$ cat config.mk
export PLATFORM = ihp-sg13g2
export DESIGN_NAME = diff_decode_word
export DESIGN_NICKNAME = d
export VERILOG_FILES = /design/src/rtl/diff_decode_word.sv
export SDC_FILE = /design/constraint.sdc
export NUM_CORES = 1
export LEC_CHECK = 0
export ABC_AREA = 1
export BUFFER_PORTS_ARGS = -buffer_cell sg13g2_buf_2
export CAP_MARGIN = 0
export CORE_ASPECT_RATIO = 0.75
export CORE_UTILIZATION = 56
export CTS_BUF_LIST = sg13g2_buf_8
export DETAILED_ROUTE_END_ITERATION = 10
export PLACE_DENSITY = 0.89
export SYNTH_ARGS = -nofsm -noshare
export SYNTH_HDL_FRONTEND = slang
export SYNTH_SLANG_ARGS = --single-unit
$ cat constraint.sdc
create_clock -name clk -period 1.3 [get_ports clk]
set_input_delay 0 -clock clk [delete_from_list [all_inputs] [get_ports clk]]
set_output_delay 0 -clock clk [all_outputs]
set_load 0.005 [all_outputs]
$ cat src/rtl/diff_decode_word.sv
// diff_decode_word: integrates a differential base-4 word, D digits per cycle, MSD first.
// Ports: clk; rst (async, active-low); in_valid/in_ready/word_in accept a word;
// out_valid/out_ready/word_out deliver the decoded word; busy is high while in RUN or DONE.
module diff_decode_word #(
  parameter int N = 100,
  parameter int D = 4
) (
  input  logic           clk,
  input  logic           rst,
  input  logic           in_valid,
  output logic           in_ready,
  input  logic [2*N-1:0] word_in,
  output logic           out_valid,
  input  logic           out_ready,
  output logic [2*N-1:0] word_out,
  output logic           busy
);
  localparam int C  = N / D;
  localparam int KW = $clog2(C + 1);
  typedef enum logic [1:0] {IDLE, RUN, DONE} state_t;
  state_t         state;
  logic [2*N-1:0] w, nxt;
  logic [1:0]     acc, p;
  logic [KW-1:0]  k;
  logic [2*D-1:0] chunk;
  // w is shifted left each RUN cycle, so the current chunk is always its top D digits
  always_comb begin
    p = acc;
    chunk = '0;
    for (int j = 0; j < D; j++) begin
      p = p + w[2*N-1-2*j -: 2];
      chunk[2*D-1-2*j -: 2] = p;
    end
  end
  // results shift in from the bottom; after C cycles the first chunk sits at the top
  generate
    if (D == N) begin : g_full
      assign nxt = chunk;
    end else begin : g_part
      assign nxt = {word_out[2*N-2*D-1:0], chunk};
    end
  endgenerate
  always_ff @(posedge clk or negedge rst) begin
    if (!rst) begin
      state     <= IDLE;
      w         <= '0;
      acc       <= '0;
      k         <= '0;
      word_out  <= '0;
      in_ready  <= 1'b1;
      out_valid <= 1'b0;
      busy      <= 1'b0;
    end else begin
      case (state)
        IDLE: if (in_valid) begin
          w        <= word_in;
          acc      <= '0;
          k        <= '0;
          state    <= RUN;
          in_ready <= 1'b0;
          busy     <= 1'b1;
        end
        RUN: begin
          w        <= w << (2*D);
          word_out <= nxt;
          acc      <= p;
          k        <= k + 1'b1;
          if (k == KW'(C - 1)) begin
            state     <= DONE;
            out_valid <= 1'b1;
          end
        end
        DONE: if (out_ready) begin
          state     <= IDLE;
          out_valid <= 1'b0;
          busy      <= 1'b0;
          in_ready  <= 1'b1;
        end
        default: state <= IDLE;
      endcase
    end
  end
endmodule

$ cat ihp-sg13g2_excerpts/config.mk
# Some lines of ihp-sg13g2/config.mk
# The design's config.mk overrides what is set with ?=.
export DONT_USE_CELLS += \
sg13g2_lgcp_1 \
sg13g2_sighold \
sg13g2_slgcp_1 \
sg13g2_dfrbp_2
export MIN_ROUTING_LAYER    ?= Metal2
export MAX_ROUTING_LAYER    ?= Metal5
$ cat ihp-sg13g2_excerpts/tech.lef
# Some lines of ihp-sg13g2/lef/sg13g2_tech.lef
LAYER Metal1
  TYPE ROUTING ;
  DIRECTION HORIZONTAL ;
  PITCH 0.42 ;
  WIDTH 0.16 ;
END Metal1
LAYER Metal2
  TYPE ROUTING ;
  DIRECTION VERTICAL ;
  PITCH 0.48 ;
  WIDTH 0.20 ;
END Metal2
LAYER Metal3
  TYPE ROUTING ;
  DIRECTION HORIZONTAL ;
  PITCH 0.42 ;
  WIDTH 0.20 ;
END Metal3
LAYER Metal4
  TYPE ROUTING ;
  DIRECTION VERTICAL ;
  PITCH 0.48 ;
  WIDTH 0.20 ;
END Metal4
LAYER Metal5
  TYPE ROUTING ;
  DIRECTION HORIZONTAL ;
  PITCH 0.42 ;
  WIDTH 0.20 ;
END Metal5
# Some lines of ihp-sg13g2/lef/sg13g2_stdcell.lef
SITE CoreSite
  CLASS CORE ;
  SIZE 0.48 BY 3.78 ;
END CoreSite
$ cat ihp-sg13g2_excerpts/setRC.tcl
# Some lines of ihp-sg13g2/setRC.tcl
# Resistance in kohm and capacitance in pF, per um of wire. Final timing uses extracted values instead.
set_layer_rc -layer Metal2 -resistance 2.53519E-03 -capacitance 1.69121E-04
set_layer_rc -layer Metal3 -resistance 1.54329E-03 -capacitance 1.82832E-04
set_layer_rc -layer Metal4 -resistance 6.31424E-04 -capacitance 1.66454E-04
set_layer_rc -layer Metal5 -resistance 6.84051E-04 -capacitance 8.57431E-05
set_wire_rc -signal -resistance 2.07259E-03 -capacitance 1.73072E-04
set_wire_rc -clock -resistance 2.48603E-03 -capacitance 1.44812E-04
$ cat ihp-sg13g2_excerpts/cells.lib
/* An excerpt, not the whole library; the values are those that the flow read. Cells: for some kinds
   of gate, the type with the most total area after synthesis (run 1). It also covers part of the
   worst setup path after layout (run 1). Some of that path's arcs have their delay table, with only
   the index points near the path's slews and loads. Everything else is left out. */
/* ihp-sg13g2/lib/sg13g2_stdcell_typ_1p20V_25C.lib */
library (sg13g2_stdcell_typ_1p20V_25C) {
  delay_model : table_lookup;
  capacitive_load_unit (1,pf);
  leakage_power_unit : "1pW";
  time_unit : "1ns";
  voltage_unit : "1V";
  nom_temperature : 25;
  nom_voltage : 1.2;
  operating_conditions (sg13g2_stdcell_typ_1p20V_25C) {
    process : 1;
    temperature : 25;
    voltage : 1.2;
  }
  lu_table_template (TIMING_DELAY_7x7ds1) {
    variable_1 : input_net_transition;
    variable_2 : total_output_net_capacitance;
  }
  cell (sg13g2_a22oi_1) {
    area : 10.8486;
    cell_leakage_power : 138.865;
    pin (Y) {
      direction : "output";
      function : "!((A1*A2)+(B1*B2))";
    }
    pin (A1) {
      direction : "input";
      capacitance : 0.00310361;
    }
    pin (A2) {
      direction : "input";
      capacitance : 0.00309569;
    }
    pin (B1) {
      direction : "input";
      capacitance : 0.00303787;
    }
    pin (B2) {
      direction : "input";
      capacitance : 0.00301539;
    }
  }
  cell (sg13g2_buf_4) {
    area : 14.5152;
    pin (X) {
      direction : "output";
      function : "A";
      timing () {
        related_pin : "A";
        timing_sense : positive_unate;
        timing_type : combinational;
        cell_rise (TIMING_DELAY_7x7ds1) {
          index_1 ("0.0186, 0.0966");
          index_2 ("0.001, 0.0936");
          values ( \
            "0.0708627, 0.146472", \
            "0.112562, 0.189354" \
          );
        }
      }
    }
    pin (A) {
      direction : "input";
      capacitance : 0.00370215;
    }
  }
  cell (sg13g2_dfrbpq_1) {
    area : 48.9888;
    cell_leakage_power : 510.516;
    pin (Q) {
      direction : "output";
      function : "IQ";
      timing () {
        related_pin : "CLK";
        timing_sense : non_unate;
        timing_type : rising_edge;
        cell_rise (TIMING_DELAY_7x7ds1) {
          index_1 ("0.0186, 0.0966");
          index_2 ("0.001, 0.0234, 0.039");
          values ( \
            "0.156312, 0.221556, 0.264872", \
            "0.193883, 0.259702, 0.303134" \
          );
        }
      }
    }
    pin (CLK) {
      direction : "input";
      capacitance : 0.00276968;
    }
    pin (D) {
      direction : "input";
      capacitance : 0.00141962;
    }
    pin (RESET_B) {
      direction : "input";
      capacitance : 0.00508666;
    }
    ff (IQ,IQN) {
      clear : "RESET_B'";
      clocked_on : "CLK";
      next_state : "D";
    }
  }
  cell (sg13g2_inv_1) {
    area : 5.4432;
    pin (Y) {
      direction : "output";
      function : "!(A)";
      timing () {
        related_pin : "A";
        timing_sense : negative_unate;
        timing_type : combinational;
        cell_fall (TIMING_DELAY_7x7ds1) {
          index_1 ("0.0186, 0.0966, 0.174");
          index_2 ("0.001, 0.0234, 0.039");
          values ( \
            "0.0198838, 0.0721482, 0.106608", \
            "0.0396842, 0.11785, 0.155482", \
            "0.0504068, 0.151895, 0.196172" \
          );
        }
      }
    }
    pin (A) {
      direction : "input";
      capacitance : 0.00286745;
    }
  }
  cell (sg13g2_mux2_1) {
    area : 18.144;
    cell_leakage_power : 246.339;
    pin (X) {
      direction : "output";
      function : "(!S*A0)+(S*A1)";
    }
    pin (A0) {
      direction : "input";
      capacitance : 0.00278055;
    }
    pin (A1) {
      direction : "input";
      capacitance : 0.00288461;
    }
    pin (S) {
      direction : "input";
      capacitance : 0.00505031;
    }
  }
  cell (sg13g2_nand2_1) {
    area : 7.2576;
    pin (Y) {
      direction : "output";
      function : "!(A*B)";
      timing () {
        related_pin : "A";
        timing_sense : negative_unate;
        timing_type : combinational;
        cell_fall (TIMING_DELAY_7x7ds1) {
          index_1 ("0.0186, 0.0966, 0.174, 0.3294");
          index_2 ("0.001, 0.0234");
          values ( \
            "0.0301493, 0.124142", \
            "0.0529312, 0.165599", \
            "0.0657727, 0.201198", \
            "0.083334, 0.257155" \
          );
        }
      }
    }
    pin (A) {
      direction : "input";
      capacitance : 0.00288593;
    }
    pin (B) {
      direction : "input";
      capacitance : 0.00297812;
    }
  }
  cell (sg13g2_nor2_2) {
    area : 10.8864;
    pin (Y) {
      direction : "output";
      function : "!(A+B)";
      timing () {
        related_pin : "A";
        timing_sense : negative_unate;
        timing_type : combinational;
        cell_rise (TIMING_DELAY_7x7ds1) {
          index_1 ("0.0186, 0.0966, 0.174");
          index_2 ("0.001, 0.0234, 0.039");
          values ( \
            "0.0393946, 0.106203, 0.15156", \
            "0.0627281, 0.136898, 0.183051", \
            "0.0745904, 0.16073, 0.209575" \
          );
        }
      }
    }
    pin (A) {
      direction : "input";
      capacitance : 0.00580332;
    }
    pin (B) {
      direction : "input";
      capacitance : 0.00560432;
    }
  }
}
* After elaboration in Yosys (flattened, before gate mapping)
Index checks and enable logic that the tools add are counted.
** Word-level totals
- Register bits :: 412
- Input bits :: 204
- Output and inout port bits :: 203
- Word-level logic and storage cells :: 45
** Cells by class
- Add/sub/neg operators :: 5
- Eq/ne operators :: 6
- Multiplexer cells :: 18
- Reductions and logical operators :: 8
** Operators by type and width (count)
- $pmux W200 S2 :: 1
- $mux W200 :: 1
- $pmux W5 S2 :: 1
- $reduce_and A3 Y1 :: 3
- $add A2 B2 Y2 :: 4
- $mux W2 :: 4
- $ne A2 B2 Y1 const B :: 3
- $pmux W1 S2 :: 3
- $pmux W2 S3 :: 1
- $reduce_bool A2 Y1 :: 3
- $add A5 B1 Y5 const B :: 1
- $eq A5 B5 Y1 const B :: 1
- $mux W1 :: 5
- $mux W5 :: 1
- $pmux W2 S2 :: 1
- $eq A2 B1 Y1 const B :: 1
- $eq A2 B2 Y1 const B :: 1
- $logic_not A2 Y1 :: 1
- $reduce_and A2 Y1 :: 1

* Longest topological paths before layout
Gate-level depths: netlist (run 1).
- Depth in word-level cells :: 5
- Mapped depth :: 13

* Worst setup path after synthesis (run 1)
OpenSTA, ideal clock, no wires.
- Kind :: register -> register
- From :: register acc[0]
- To :: register acc[1]
- Setup time :: 0.118 ns
- Data arrival time :: 0.956 ns
- Required time :: 1.182 ns
- Path slack :: 0.225 ns
- Stages on the path, launching flop included :: 11
- Path buffers :: 1
- Clock period less this slack :: 1.075 ns
- Cell sequence :: dfrbpq_1 > nand2_2 > nand3_1 > nand3_1 > buf_8 > nand2_1 > nand2_1 > xnor2_1 > nand2_1 > nand3_1 > nand2_1
** Between the ends
- Longest elaborated chain between the ends :: 5
** RTL lines
- start, declared :: RTL line 23 : logic [1:0] acc, p;
- start signal, assigned :: RTL line 66 : acc <= p;
- $add A2 B2 Y2 (4 in a row) :: RTL line 31 : p = p + w[2*N-1-2*j -: 2];
- $pmux W2 S2 :: RTL line 54 : case (state)
No other way between the ends.
A chain may end at the register's enable or synchronous reset.

* Worst setup path after layout (run 1)
- From :: register state[0]
- To :: register w[66]
** Between the ends
- Longest elaborated chain between the ends :: 3
** RTL lines
- start, declared :: RTL line 21 : state_t state;
- start signal, assigned :: RTL line 45 : state <= IDLE;
- start signal, assigned :: RTL line 59 : state <= RUN;
- start signal, assigned :: RTL line 69 : state <= DONE;
- $eq A2 B1 Y1 / $logic_not A2 Y1 (equally long branches) :: RTL line 54
- $reduce_bool A2 Y1 (no source line) / $ne A2 B2 Y1 (equally long branches)
- $reduce_and A2 Y1 (no source line)
- end signal, assigned :: RTL line 56 : w <= word_in;
- end signal, assigned :: RTL line 64 : w <= w << (2*D);
- end, declared :: RTL line 22 : logic [2*N-1:0] w, nxt;
Parallel ways exist; a longest one is shown, timed or not.

* The excerpt's cells in the synthesized netlist (run 1)
** Instances and area
- dfrbpq_1 :: count 412, total area 20183.4 um^2
- mux2_1 :: count 173, total area 3138.9 um^2
- a22oi_1 :: count 191, total area 2072.1 um^2
- nand2_1 :: count 235, total area 1705.5 um^2
- inv_1 :: count 223, total area 1213.8 um^2
- other types (20) :: count 403, total area 3554.4 um^2
- all cells :: count 1637, total area 31868.2 um^2

* Cell delays on the worst setup path of the routed design (run 1)
Loads are pin plus wire capacitance. Wire resistance can move a delay away from a plain table lookup.
** Launch
- Kind :: register -> register
- Clock arrival at the launching flip-flop :: 0.3026 ns
** Arcs
- dfrbpq_1 :: arc CLK -> Q, edge in and out rise -> rise, wire delay to the input 0.0000 ns, slew at the input 0.0316 ns, fanout 3, output load 0.0134 pF, arc delay 0.1986 ns, output arrival 0.5012 ns
- inv_1 :: arc A -> Y, edge in and out rise -> fall, wire delay to the input 0.0001 ns, slew at the input 0.0629 ns, fanout 4, output load 0.0188 pF, arc delay 0.0843 ns, output arrival 0.5856 ns
- nor2_2 :: arc A -> Y, edge in and out fall -> rise, wire delay to the input 0.0002 ns, slew at the input 0.0725 ns, fanout 3, output load 0.0209 pF, arc delay 0.1192 ns, output arrival 0.7050 ns
- buf_2 :: arc A -> X, edge in and out rise -> rise, wire delay to the input 0.0002 ns, slew at the input 0.1058 ns, fanout 3, output load 0.0222 pF, arc delay 0.1293 ns, output arrival 0.8345 ns
- buf_4 :: arc A -> X, edge in and out rise -> rise, wire delay to the input 0.0003 ns, slew at the input 0.0571 ns, fanout 8, output load 0.0445 pF, arc delay 0.1269 ns, output arrival 0.9617 ns
- buf_2 :: arc A -> X, edge in and out rise -> rise, wire delay to the input 0.0007 ns, slew at the input 0.0600 ns, fanout 6, output load 0.0320 pF, arc delay 0.1234 ns, output arrival 1.0858 ns
- buf_2 :: arc A -> X, edge in and out rise -> rise, wire delay to the input 0.0004 ns, slew at the input 0.0749 ns, fanout 6, output load 0.0474 pF, arc delay 0.1541 ns, output arrival 1.2403 ns
- nand2_1 :: arc A -> Y, edge in and out rise -> fall, wire delay to the input 0.0013 ns, slew at the input 0.1035 ns, fanout 1, output load 0.0084 pF, arc delay 0.0917 ns, output arrival 1.3333 ns
- a22oi_1 :: arc B1 -> Y, edge in and out fall -> rise, wire delay to the input 0.0001 ns, slew at the input 0.0704 ns, fanout 1, output load 0.0104 pF, arc delay 0.1341 ns, output arrival 1.4674 ns
** End of the path
- Data arrival time :: 1.4676 ns
- Required time :: 1.4724 ns
- Path slack :: 0.0048 ns

==> results of run 1 <==
[routing by layer]
metal / share of wire, % / routed length, µm / GRT usage (%) / up-vias
Metal1: - / - / - / 7596
Metal2: 45 / 43800 / 38.9 / 8300
Metal3: 40 / 38200 / 22.2 / 1614
Metal4: 14 / 13700 / 4.27 / 58
Metal5: 0.54 / 518 / 0.118 / -
[registers in the layout (all words and copies together) (netlist names)]
register / cells
w: 200
state: 2
acc: 2
in_ready: 1
k: 5
word_out: 200
out_valid: 1
busy: 1
[power groups by stage]
| stage | clock (W) | sequential (W) | combinational, W |
|---|---|---|---|
| floorplan | 0 | 0.0280 | 0.00876 |
| global placement | 0 | 0.0288 | 0.0145 |
| detailed placement | 0 | 0.0291 | 0.0153 |
| CTS | 0.00675 | 0.0290 | 0.0158 |
| global route | 0.00735 | 0.0297 | 0.0184 |
| finish | 0.00699 | 0.0293 | 0.0173 |
[cell families (layout without fill, tap and decap cells)]
kind of cell | after synthesis | count (layout) | synth area share (%)
mux | 173 | 173 | 9.85
xor+xnor | 7 | 7 | 0.319
compound gates | 431 | 431 | 13.4
simple gates | 274 | 274 | 6.39
flops | 412 | 412 | 63.3
buf+inv | 340 | 1196 | 6.73
[Yosys cell counts]
cell / count
sg13g2_nand4_1: 3
sg13g2_nor2b_1: 1
sg13g2_nor2_1: 22
sg13g2_inv_4: 1
sg13g2_mux2_1: 173
sg13g2_nand2_1: 235
sg13g2_inv_1: 223
sg13g2_dfrbpq_1: 412
sg13g2_buf_1: 80
sg13g2_a221oi_1: 2
sg13g2_a21oi_1: 22
sg13g2_xor2_1: 1
sg13g2_buf_2: 34
sg13g2_xnor2_1: 6
sg13g2_nand3b_1: 1
sg13g2_buf_8: 1
sg13g2_nand2b_1: 1
sg13g2_nor3_1: 2
sg13g2_and3_1: 1
sg13g2_nand2_2: 2
sg13g2_a22oi_1: 191
sg13g2_nand3_1: 6
sg13g2_inv_2: 1
sg13g2_o21ai_1: 215
sg13g2_a21o_1: 1
[final cells by class]
cell class                 count  area [µm²]  share of cell area, %
clock buffer                  65        1530                   3.63
multi-input combinational    885        9580                   22.7
sequential                   412       20200                   47.8
timing repair buffer         905        9710                   23.0
clock inverter                 1        10.9                 0.0258
inverter                     225        1240                   2.93
[worst reg2reg max path, stage by stage, from the launching register on]
cell and delay, ps:
sg13g2_dfrbpq_1 200, sg13g2_inv_1 80, sg13g2_nor2_2 120, sg13g2_buf_2 130, sg13g2_buf_4 130, sg13g2_buf_2 120
sg13g2_buf_2 150, sg13g2_nand2_1 90, sg13g2_a22oi_1 130
[worst paths after layout]
path                                      startpoint                        to  slack, ps  depth (start not counted)
worst max-delay path            state[0]$_DFFE_PN0P_         w[66]$_DFFE_PN0P_          5                          8
worst min-delay path                             rst         w[55]$_DFFE_PN0P_         50                          2
worst max register to register  state[0]$_DFFE_PN0P_         w[66]$_DFFE_PN0P_          5                          8
worst min register to register      k[4]$_DFFE_PN0P_          k[4]$_DFFE_PN0P_        290                          1
max in group asynchronous                        rst  word_out[10]$_DFFE_PN0P_        580                          5
min in group clk                        word_in[191]        w[191]$_DFFE_PN0P_         50                          3
[per-stage QoR]
step           util (%)  instances  hold slack (ps)  setup TNS (ps)  area (µm²)
4_1_cts            74.9       2484             1.04               0       42000
3_3_place_gp       66.3       2214              184               0       37200
2_1_floorplan         -       1637             97.0               0       31900
6_report           75.3       2493             45.8               0       42300
3_5_place_dp       66.4       2220              185            -637       37300
5_1_grt            75.3       2493             10.1            -265       42300
[what timing repair did]
action	4_1_cts	5_1_grt
hold buffers	196	3
hold endpoints to repair	199	3
endpoints found under the setup margin	17	212
gates resized for setup	3	40
setup buffers	2	5
pin swaps	1	15
==> flow_results.org, run 1 <==
** Logic synthesis
- Synthesis inferred 412 register bits.
- After synthesis the cells add up to 31900 µm².
- After synthesis, the netlist uses 25 different library cells.
- The synthesized design devotes to its leading area cell type 63.3% of total area.
- Net count after synthesis :: 1841
- Gate count after technology mapping :: between 1500 and 2000
- Total of warnings raised by yosys :: 1
- Average footprint of a synthesized cell :: 19.5 µm²
- Largest cells by area after synthesis :: sg13g2_dfrbpq_1 (63%), sg13g2_mux2_1 (9.8%), sg13g2_a22oi_1 (6.5%)
- Seq/Total Area, Yosys :: between 60 and 70%
- Summed over all instances, the cell type with the most area after synthesis is sg13g2_dfrbpq_1.

** Worst setup path
- Worst path arrival time :: 1470 ps
- Worst path cell trace :: inv_1 > nor2_2 > buf_2 > buf_4 > buf_2 > buf_2 > nand2_1 > a22oi_1
- Cell occurring most often along the worst timing path :: sg13g2_buf_2
- Crit start category :: flop
- Worst Path Buf+Inv :: 5
- WS Path Type :: flop to flop
- Endpoint kind of the worst setup timing path :: flop
- Worst Path Max Fanout :: 8
- Slowest CP cell :: sg13g2_dfrbpq_1
- Broken down by cell family, the worst path's largest delay share belongs to buffers and inverters.
- Data on the critical path is required at its endpoint by 1470 ps.
- Delay contributed by the slowest stage of the critical path :: 200 ps

** Timing
- For this run, the top clock speed supported by timing is 0.772 GHz.
- Dividing the final minimum period by the clock period gives 99.6%.
- Post-route clock skew :: 14.0 ps
- Crit path setup slack, layout :: 4.80 ps
- The number of max-fanout violations in the final report is 0.
- Worst-margin pin slew :: 279 ps
- Measured against its own limit, the worst slew margin works out to 88.9%.
- Unrepaired setup endpoints after global routing :: true
- Setup violators final :: 0
- The final hold violation count is 0.
- The total count of max-transition violations in the final report was 0.
- Clock period minus final worst setup slack :: about 1300 ps

** Clock network
- After clock tree synthesis, the clock-pin slew on the worst setup and hold paths is 40 ps.
- The later pin in the worst-skew pair is clocked with a latency of 320 ps.
- TritonCTS clock tree :: built
- Sink count of the clock tree :: 412
- Clock buffers created by TritonCTS :: 61
- No sink is reached through more buffers than the 3 on the longest clock path.
- Number of H-tree branching levels :: 3
- Root cell of the clock tree :: sg13g2_buf_8

** Placed design
- OpenSTA, run right after detailed placement, puts the worst setup slack at -75.3 ps.
- Port buffer count :: 406
- Summed over all nets, the half-perimeter wirelength after detailed placement is 58300 µm.
- At the end of routability-driven placement, the weighted congestion stood at 0.615.

** Flow run
- Max-cap violations in this run came to 0.

** Cells and area
- Total of fill cells in the finished design :: 1937
- Area growth from synthesis to layout :: 32.6%
- Of the cells placed in the final design, the portion with a size suffix greater than 1 is a little under a quarter.
- The final layout contains 2694 nets.
- Antenna fix cells :: 0
- The library cell used most frequently in the layout, excluding fill and tap cells, is sg13g2_buf_2.
- Commonest non-fill, non-tap cells in the layout :: sg13g2_buf_2 (477), sg13g2_dfrbpq_1 (410), sg13g2_nand2_1 (228)

** Global route
- Number of antenna violations at the first check in global routing :: 0
- Wire length of the first global-routing pass :: approximately 140000 µm
- Entering global routing, the biggest net connects 10 pins.
- The number of global-route vias before repair came to ~17000.
- Global-route usage over all layers :: 15.8%
- Final global-route overflow total :: 0

** Die
- # rows :: 54
- Die outline height :: 242 µm
- The flow inserted 0 tap cells.
- Die Area :: 75000 µm²
- Horizontal die dimension :: 310 µm
- Starting density of the core :: a little under three fifths
- Number of primary I/O pins :: 407
- The core region is roughly 56000 µm².

** Power
- The design draws 0.0536 W.
- Combinational logic is responsible for about a third of the overall power.
- Net switching power :: 0.0158 W
- Sequential share of power :: approximately 55%
- For this design the static power due to leakage is roughly 1300 nW.
- Cell internal pwr :: roughly 0.038 W
- Dividing total power by cell area gives a power density of roughly 1300 nW/µm².
- Of the total power, the share spent switching nets is 29.4%.
- The clock network is responsible for 13.0% of the overall power.
- The worst-case IR drop observed on VDD is 53.5 mV.

** Route
- Total via count after detailed routing :: 17600
- Drt total wl :: 96200 µm
- Routed wire length per instance :: 38.6 µm
- For this run, design rule violations remaining after detail routing come to 0.
- After detailed routing, the number of vias per cell comes to slightly above 7.
- For this block, the initial DRC count from the detailed router was 2201.
- The first detailed-routing pass took 5 iterations.
- Number of nets still failing antenna checks after routing :: 0

** Status
- The run finished with clean final reports.

** Worst hold path
- The worst hold path belongs to the class input port to async pin.
Power figures use the tool's default switching activity.
==> run 2: changes to the inputs <==
--- a/config.mk
+++ b/config.mk
@@ -9,10 +9,10 @@
 export BUFFER_PORTS_ARGS = -buffer_cell sg13g2_buf_2
 export CAP_MARGIN = 0
 export CORE_ASPECT_RATIO = 0.75
-export CORE_UTILIZATION = 56
+export CORE_UTILIZATION = 55
 export CTS_BUF_LIST = sg13g2_buf_8
 export DETAILED_ROUTE_END_ITERATION = 10
-export PLACE_DENSITY = 0.89
+export PLACE_DENSITY = 0.88
 export SYNTH_ARGS = -nofsm -noshare
 export SYNTH_HDL_FRONTEND = slang
 export SYNTH_SLANG_ARGS = --single-unit
==> run 2 against run 1 <==
  * The run now ends with setup timing unresolved
  * Critical path type unchanged
  * Power down 0.47%
  * Non-clock buffer count down 13
  * Final area down 0.23%
  * Die area up 1.6%
  * Worst hold slack worse by 23 ps
  * Flip-flop and latch count unchanged
  * Largest cell class unchanged
==> flow_results.org, run 2 (synthesized netlist as in run 1, its figures left out) <==
** Cells and area
- Of the cells placed in the final design, the portion with a size suffix greater than 1 is around a quarter.
- For this run, the post-layout net count is 2681.
- The library cells used most frequently in the layout, excluding fill and tap cells, are sg13g2_buf_2 (466), sg13g2_dfrbpq_1 (411), sg13g2_nand2_1 (231).
- Most frequent standard cell in the layout excluding fill and tap cells :: sg13g2_buf_2
- Compared with the post-synthesis result, the final layout area differs by 32.2%.
- Top Registers :: w (200), word_out (200), k (5)
- Antenna fix cells :: 0

** Global route
- Global-route usage over all layers :: 15.6%
- Wire length of the first global-routing pass :: 136000 µm
- Entering global routing, the biggest net connects 9 pins.
- Final global-route overflow total :: 0
- The number of antenna violations at the first check in global routing came to 0.
- Via count of the first global-routing pass :: 16800

** Status
- Violations in the final reports :: setup timing
- Status :: complete, but fails checks

** Die
- Die outline height :: 243 µm
- around 410 I/O pins were placed.
- The floorplan has 54 rows.
- CORE AREA :: 56600 µm²
- Across the placement rows, the number of tap cells is 0.
- Die Area :: ~76000 µm²
- Starting density of the core :: 56.3%
- Horizontal die dimension :: about 310 µm

** Worst hold path
- The tightest min-delay check is of the input port to flop type.
- The worst hold path was traced through 3 stages.

** Clock network
- Number of H-tree branching levels :: 3
- Max clock buf depth :: 3
- CTS saw ~410 sinks.
- At the later pin of the worst-skew pair, clock insertion delay measures 320 ps.
- Clock buffers created by TritonCTS :: 61
- Clock-pin slew was measured on the worst setup and hold paths at 40 ps.
- In this run the clock root is driven by a sg13g2_buf_8.
- TritonCTS clock tree :: built

** Worst setup path
- The worst register-to-register path has a depth of 7.
- Among all stages on the critical path, the largest delay is contributed by sg13g2_o21ai_1.
- The worst setup path is launched from a flop.
- In this run the register-to-register setup slack is -80 ps.
- The critical path in this run is classified as flop to flop.
- In this design, the stage delay of the slowest critical-path cell is 270 ps.
- STA classifies the critical path endpoint as a flop.
- The signal on the critical path passes through inv_1 > nand2_2 > buf_8 > buf_2 > buf_2 > o21ai_1 > a22oi_1.
- Worst Path Max Fanout :: 8
- In this design, the critical path's most frequently occurring cell is sg13g2_buf_2.
- Data required, critical path :: 1450 ps
- Worst path arrival time :: roughly 1500 ps

** Timing
- The final hold violation count was 0.
- The total count of max-transition violations in the final report was 0.
- Crit path setup slack, layout :: -82.2 ps
- Clock skew on the completed layout was measured at 16.8 ps.
- Setup repair after global routing could not meet its margin everywhere.
- Worst-margin pin slew :: approximately 310 ps
- Across all hold checks on the routed design, the worst slack comes to approximately 23 ps.
- After layout, the minimum clock period comes to between 1000 and 1500 ps.
- Based on the critical path, the design can be clocked at up to 0.723 GHz.
- Number of max-fanout violations in the final report :: 0
- Setup violators final :: 2
- In the finished design, the share of the clock period the worst path needs comes to 106%.
- Worst slew slack as a fraction of its limit :: 87.5%

** Route
- Via density per instance :: 6.92
- Detailed router's first-iteration violation count :: 2001
- Total via count after detailed routing :: 17200
- The first TritonRoute pass finished after 7 iterations.
- After detailed routing, the number of remaining DRC violations is 0.
- Summed over all layers, the routed wires come to approximately 95000 µm.
- Routed wire length per instance :: 38.2 µm
- The count of nets left with antenna violations once routing finished came out at 0.

** Placed design
- Port buffer count :: 406
- RD Place Congestion :: 0.599
- At the placement stage, the worst setup path has a slack of -389 ps.
- The wire-length estimate of the detail-placed layout is ~60000 µm.

** Power
- Static leakage :: roughly 1300 nW
- Peak supply drop :: around 26 mV
- Total power density per cell area :: 1270 nW/µm²
- Final Total Pwr :: ~0.053 W

** Flow run
- Maxcap violations :: 0
run 2: final timing paths:
check	startpoint	to
hold / removal	word_in[78]	w[78]$_DFFE_PN0P_
setup / recovery	state[1]$_DFFE_PN0P_	w[115]$_DFFE_PN0P_
setup reg to reg	state[1]$_DFFE_PN0P_	w[115]$_DFFE_PN0P_
hold reg to reg	w[20]$_DFFE_PN0P_	w[28]$_DFFE_PN0P_
min in group asynchronous	rst	w[81]$_DFFE_PN0P_
max in group asynchronous	rst	w[158]$_DFFE_PN0P_
run 2: what timing repair did:
item / 4_1_cts / 5_1_grt
resized for setup: 13 / 33
setup buffers: 0 / 3
setup endpoints to repair: 188 / 172
pin swaps: 0 / 14
hold endpoints to repair: 195 / 2
hold buffers: 192 / 2
run 2: where the power goes:
part	internal, W	switching (W)	total [W]
logic	0.00806	0.00911	0.0172
clock network	0.00369	0.00324	0.00693
registers	0.0260	0.00324	0.0292
run 2: worst max-delay path: cells and delay by family, from the launching register on:
kind                   cells  cell delay [ps]
AOI/OAI and AO/OA          2              470
buffers and inverters      4              450
DFF                        1              200
and+or+nand+nor            1               90
run 2: layout make-up:
type / count / area (µm²)
Clock buffer: 65 / 1530
Multi-Input combinational cell: 885 / 9570
Sequential cell: 412 / 20200
Fill cell: 1967 / 14500
Inverter: 225 / 1230
Clock inverter: 1 / 10.9
Timing Repair Buffer: 892 / 9630
run 2: per-stage QoR:
stage	cells	utilization, %	setup TNS (ps)	instance area, µm²
2_1_floorplan	1637	-	0	31900
3_3_place_gp	2215	65.8	0	37300
3_5_place_dp	2217	65.8	-30990	37300
4_1_cts	2475	74.1	0	42000
5_1_grt	2480	74.4	-288	42200
6_report	2480	74.4	-101	42200
run 2: metal layers:
metal	up-vias	global-route usage [%]	wire length, µm
Metal1	7545	-	-
Metal4	65	3.71	12300
Metal3	1454	22.4	38400
Metal5	-	0	257
Metal2	8095	38.5	43900
==> run 3: changes to the inputs <==
--- a/config.mk
+++ b/config.mk
@@ -7,12 +7,11 @@
 export LEC_CHECK = 0
 export ABC_AREA = 1
 export BUFFER_PORTS_ARGS = -buffer_cell sg13g2_buf_2
-export CAP_MARGIN = 0
 export CORE_ASPECT_RATIO = 0.75
 export CORE_UTILIZATION = 55
 export CTS_BUF_LIST = sg13g2_buf_8
 export DETAILED_ROUTE_END_ITERATION = 10
-export PLACE_DENSITY = 0.88
+export PLACE_DENSITY = 0.93
 export SYNTH_ARGS = -nofsm -noshare
 export SYNTH_HDL_FRONTEND = slang
 export SYNTH_SLANG_ARGS = --single-unit
==> run 3 against run 2 <==
  * The run still ends with setup timing unresolved
  * Flip-flop and latch count is the same
  * Highest routed layer unchanged
  * Global-route usage grew 0.77 points
  * Die area is the same
  * Worst hold slack gained 19 ps
  * Critical path depth is the same
  * Register-to-register slack is essentially flat
  * Final cell count grew 0.73%
  * Power grew 1.3%
  * Final area grew 0.11%
  * Wire length grew 9.6%
  * Clock skew shrank 3.8 ps
  * Clock power grew 0.6%
==> flow_results.org, run 3 (synthesized netlist as in run 1, its figures left out) <==
** Status
- The flow ran to the end, but the final reports show violations.
- The checks that failed: setup timing.

** Power
- Total power density per cell area :: roughly 1300 nW/µm²
- Overall power consumption after layout is estimated at 0.0540 W.
- IR analysis of the VDD net gives a maximum drop of ~32 mV.
- Static leakage :: 1350 nW

** Global route
- The number of antenna violations at the first check in global routing came to 1.
- Global routing usage on Metal4 :: 4.85%
- Via count of the first global-routing pass :: 17100
- Final global-route overflow total :: 0
- The first global-routing pass estimated 142000 µm of wire.
- For this run, global-route usage on Metal2 was measured as 41.3%.
- In this run the most used layer during global routing was Metal2.
- Entering global routing, the biggest net connects 9 pins.
- Global-route usage over all layers :: 16.4%
- Global routing consumed, on the Metal3 layer, between 20% and 30% of the routing resources.

** Clock network
- Clock-pin slew was measured on the worst setup and hold paths at ~40 ps.
- TritonCTS built the clock tree.
- Max clock buf depth :: 3
- Root cell of the clock tree :: sg13g2_buf_8
- In this run the number of H-tree levels came out at 3.
- Sink count of the clock tree :: 412
- Clock buffers created by TritonCTS :: between 60 and 70
- Worst-Skew Late Latency :: 320 ps

** Die
- Starting density of the core :: 56.3%
- The die covers ~76000 µm².
- The flow inserted 0 tap cells.
- In this run the standard cell core region covers approximately 57000 µm².
- The die is 243 µm tall.
- Number of primary I/O pins :: roughly 410
- In this run the core area contains 54 standard-cell rows.
- The die is 313 µm wide.

** Route
- Dividing the detail-routed via count by the number of cells gives 7.40.
- Final routed DRC violation total :: 0
- Routed wire length per instance :: just over 40 µm
- Metal3 layer wire length in the routed design :: between 30000 and 40000 µm
- 1st-pass router iterations :: 5
- Wire length on Metal2 :: approximately 45000 µm
- Drt total wl :: 104000 µm
- The detail route stage leaves a number of antenna-violating nets equal to 0.
- Total via count after detailed routing :: ~18000
- After the first detailed-routing iteration, the DRC count stood at 2573.
- In the detailed route, the total length drawn on Metal4 is 18700 µm.

** Timing
- Crit path setup slack, layout :: -81.1 ps
- Post-route clock skew :: 13.0 ps
- Derived from the worst setup path, the maximum achievable clock frequency is about 0.72 GHz.
- Clock period minus final worst setup slack :: 1380 ps
- Final critical-path share of the clock period :: 106%
- The final hold violation count came to 0.
- Setup repair after global routing could not meet its margin everywhere.
- Setup violations remaining at the end of the flow were counted as 10.
- The number of max-fanout violations in the final report came to 0.
- For the pin with the worst max-slew slack, the measured transition is ~320 ps.
- In this run the tightest slew margin relative to its limit is a little under 90%.
- The total count of max-transition violations in the final report came to 0.

** Worst setup path
- In this design, the largest share of critical-path delay is due to buffers and inverters.
- On the worst path, the slowest cell contributes a delay of around 270 ps.
- Of all nets on the critical path, the largest fanout is 8.
- The worst setup path is launched from a flop.
- STA classifies the critical path endpoint as a flop.
- The critical path is of the flop to flop type.
- Reg2Reg Capture Point :: w[86]$_DFFE_PN0P_
- R2r worst-path depth :: 7
- For flop-to-flop paths, the worst setup slack is -80 ps.
- The worst register-to-register path begins at state[1]$_DFFE_PN0P_.
- Walking the worst path, the cells encountered are inv_2 > nand2_2 > buf_8 > buf_1 > buf_2 > o21ai_1 > a22oi_1.
- The number of buffers and inverters on the critical path is 4.
- Worst path arrival time :: 1540 ps
- Data required, critical path :: 1460 ps
- The largest individual stage delay along the critical path comes from the cell sg13g2_o21ai_1.

** Cells and area
- Summing all non-filler instances in the final layout gives an area of roughly 42000 µm².
- Leaving out fill and tap cells, the most frequent cell in the layout is sg13g2_buf_2.
- After filler insertion, the fill cell instance count of the layout stands at 1883.
- In the final layout, the share of cells above drive strength 1 is approximately 23%.
- Commonest non-fill, non-tap cells in the layout :: sg13g2_buf_2 (463), sg13g2_dfrbpq_1 (410), sg13g2_nand2_1 (232)
- Area growth from synthesis to layout :: 32.4%
- Top Registers :: w (200), word_out (200), k (5)
- Number of nets in the layout :: approximately 2700

** Placed design
- During placement, the flow inserted port buffers numbering about 410.
- At the end of routability-driven placement, the weighted congestion stood at between 0.6 and 0.7.
- Once detailed placement completed, the half-perimeter wirelength came to 59500 µm.
- Placement Cell Area :: 37300 µm²

** Worst hold path
- Worst-case hold path end point :: w[41]$_DFFE_PN0P_
- The tightest min-delay check is of the input port to flop type.
- Start point of the worst min-delay path :: word_in[41]
- Counting instances, the worst hold path has a depth of 3.

** Flow run
- Maxcap violations :: 0
-- run 3: cell count changes in the layout (fill, tap and decap cells not counted), moves of 2 or more --
cell                  change
sg13g2_buf_1             +25
sg13g2_buf_4              -7
sg13g2_dlygate4sd3_1      +6
sg13g2_buf_8              -5
sg13g2_buf_2              -3
sg13g2_inv_2              +2
-- run 3: how the worst max path moves through the flow --
stage	startpoint	to	slack [ps]	depth (start not counted)
detailed placement	state[0]$_DFFE_PN0P_	w[58]$_DFFE_PN0P_	-70	7
floorplan	acc[0]$_DFFE_PN0P_	acc[1]$_DFFE_PN0P_	230	10
global route	state[1]$_DFFE_PN0P_	w[86]$_DFFE_PN0P_	-140	7
CTS	state[1]$_DFFE_PN0P_	w[17]$_DFFE_PN0P_	20	7
global placement	state[0]$_DFFE_PN0P_	w[113]$_DFFE_PN0P_	40	7
finish	state[1]$_DFFE_PN0P_	w[86]$_DFFE_PN0P_	-80	7
-- run 3: final cells by class --
type / instances / area (µm²) / share of cell area, %
Antenna cell: 1 / 5.44 / 0.0129
Clock buffer: 65 / 1530 / 3.63
Multi-Input combinational cell: 885 / 9560 / 22.7
Clock inverter: 2 / 14.5 / 0.0344
Inverter: 225 / 1240 / 2.94
Sequential cell: 412 / 20200 / 47.8
Timing Repair Buffer: 908 / 9660 / 22.9
-- run 3: layer usage --
metal   vias up  part of all wire (%)
Metal4      194                    18
Metal1     7600                     -
Metal5        -                  0.80
Metal3     2084                    37
Metal2     8616                    44
-- run 3: where the power goes --
group | switching (W) | internal [W]
clock network | 0.00328 | 0.00369
logic | 0.00977 | 0.00785
registers | 0.00347 | 0.0260
total | 0.0165 | 0.0375
-- run 3: repair_timing --
item / 4_1_cts / 5_1_grt
setup endpoints to repair: 40 / 120
hold buffers: 200 / 0
setup buffers: 0 / 5
hold endpoints to repair: 203 / 0
resized for setup: 2 / 30
pin swaps: 0 / 14
-- run 3: per-stage QoR --
step	utilization, %	hold slack (ps)	std cells	setup TNS, ps	worst slack, ps
global placement	65.7	178	2220	0	35.4
global route	74.5	4.61	2498	-862	-138
floorplan	-	97.0	1637	0	225
finish	74.5	41.3	2498	-347	-81.1
CTS	74.3	4.84	2492	0	24.0
detailed placement	65.8	181	2225	-444	-71.6
-- run 3: tightest hold or removal path: stages --
cell and delay (ps):
sg13g2_buf_2 60, sg13g2_o21ai_1 110, sg13g2_a22oi_1 110
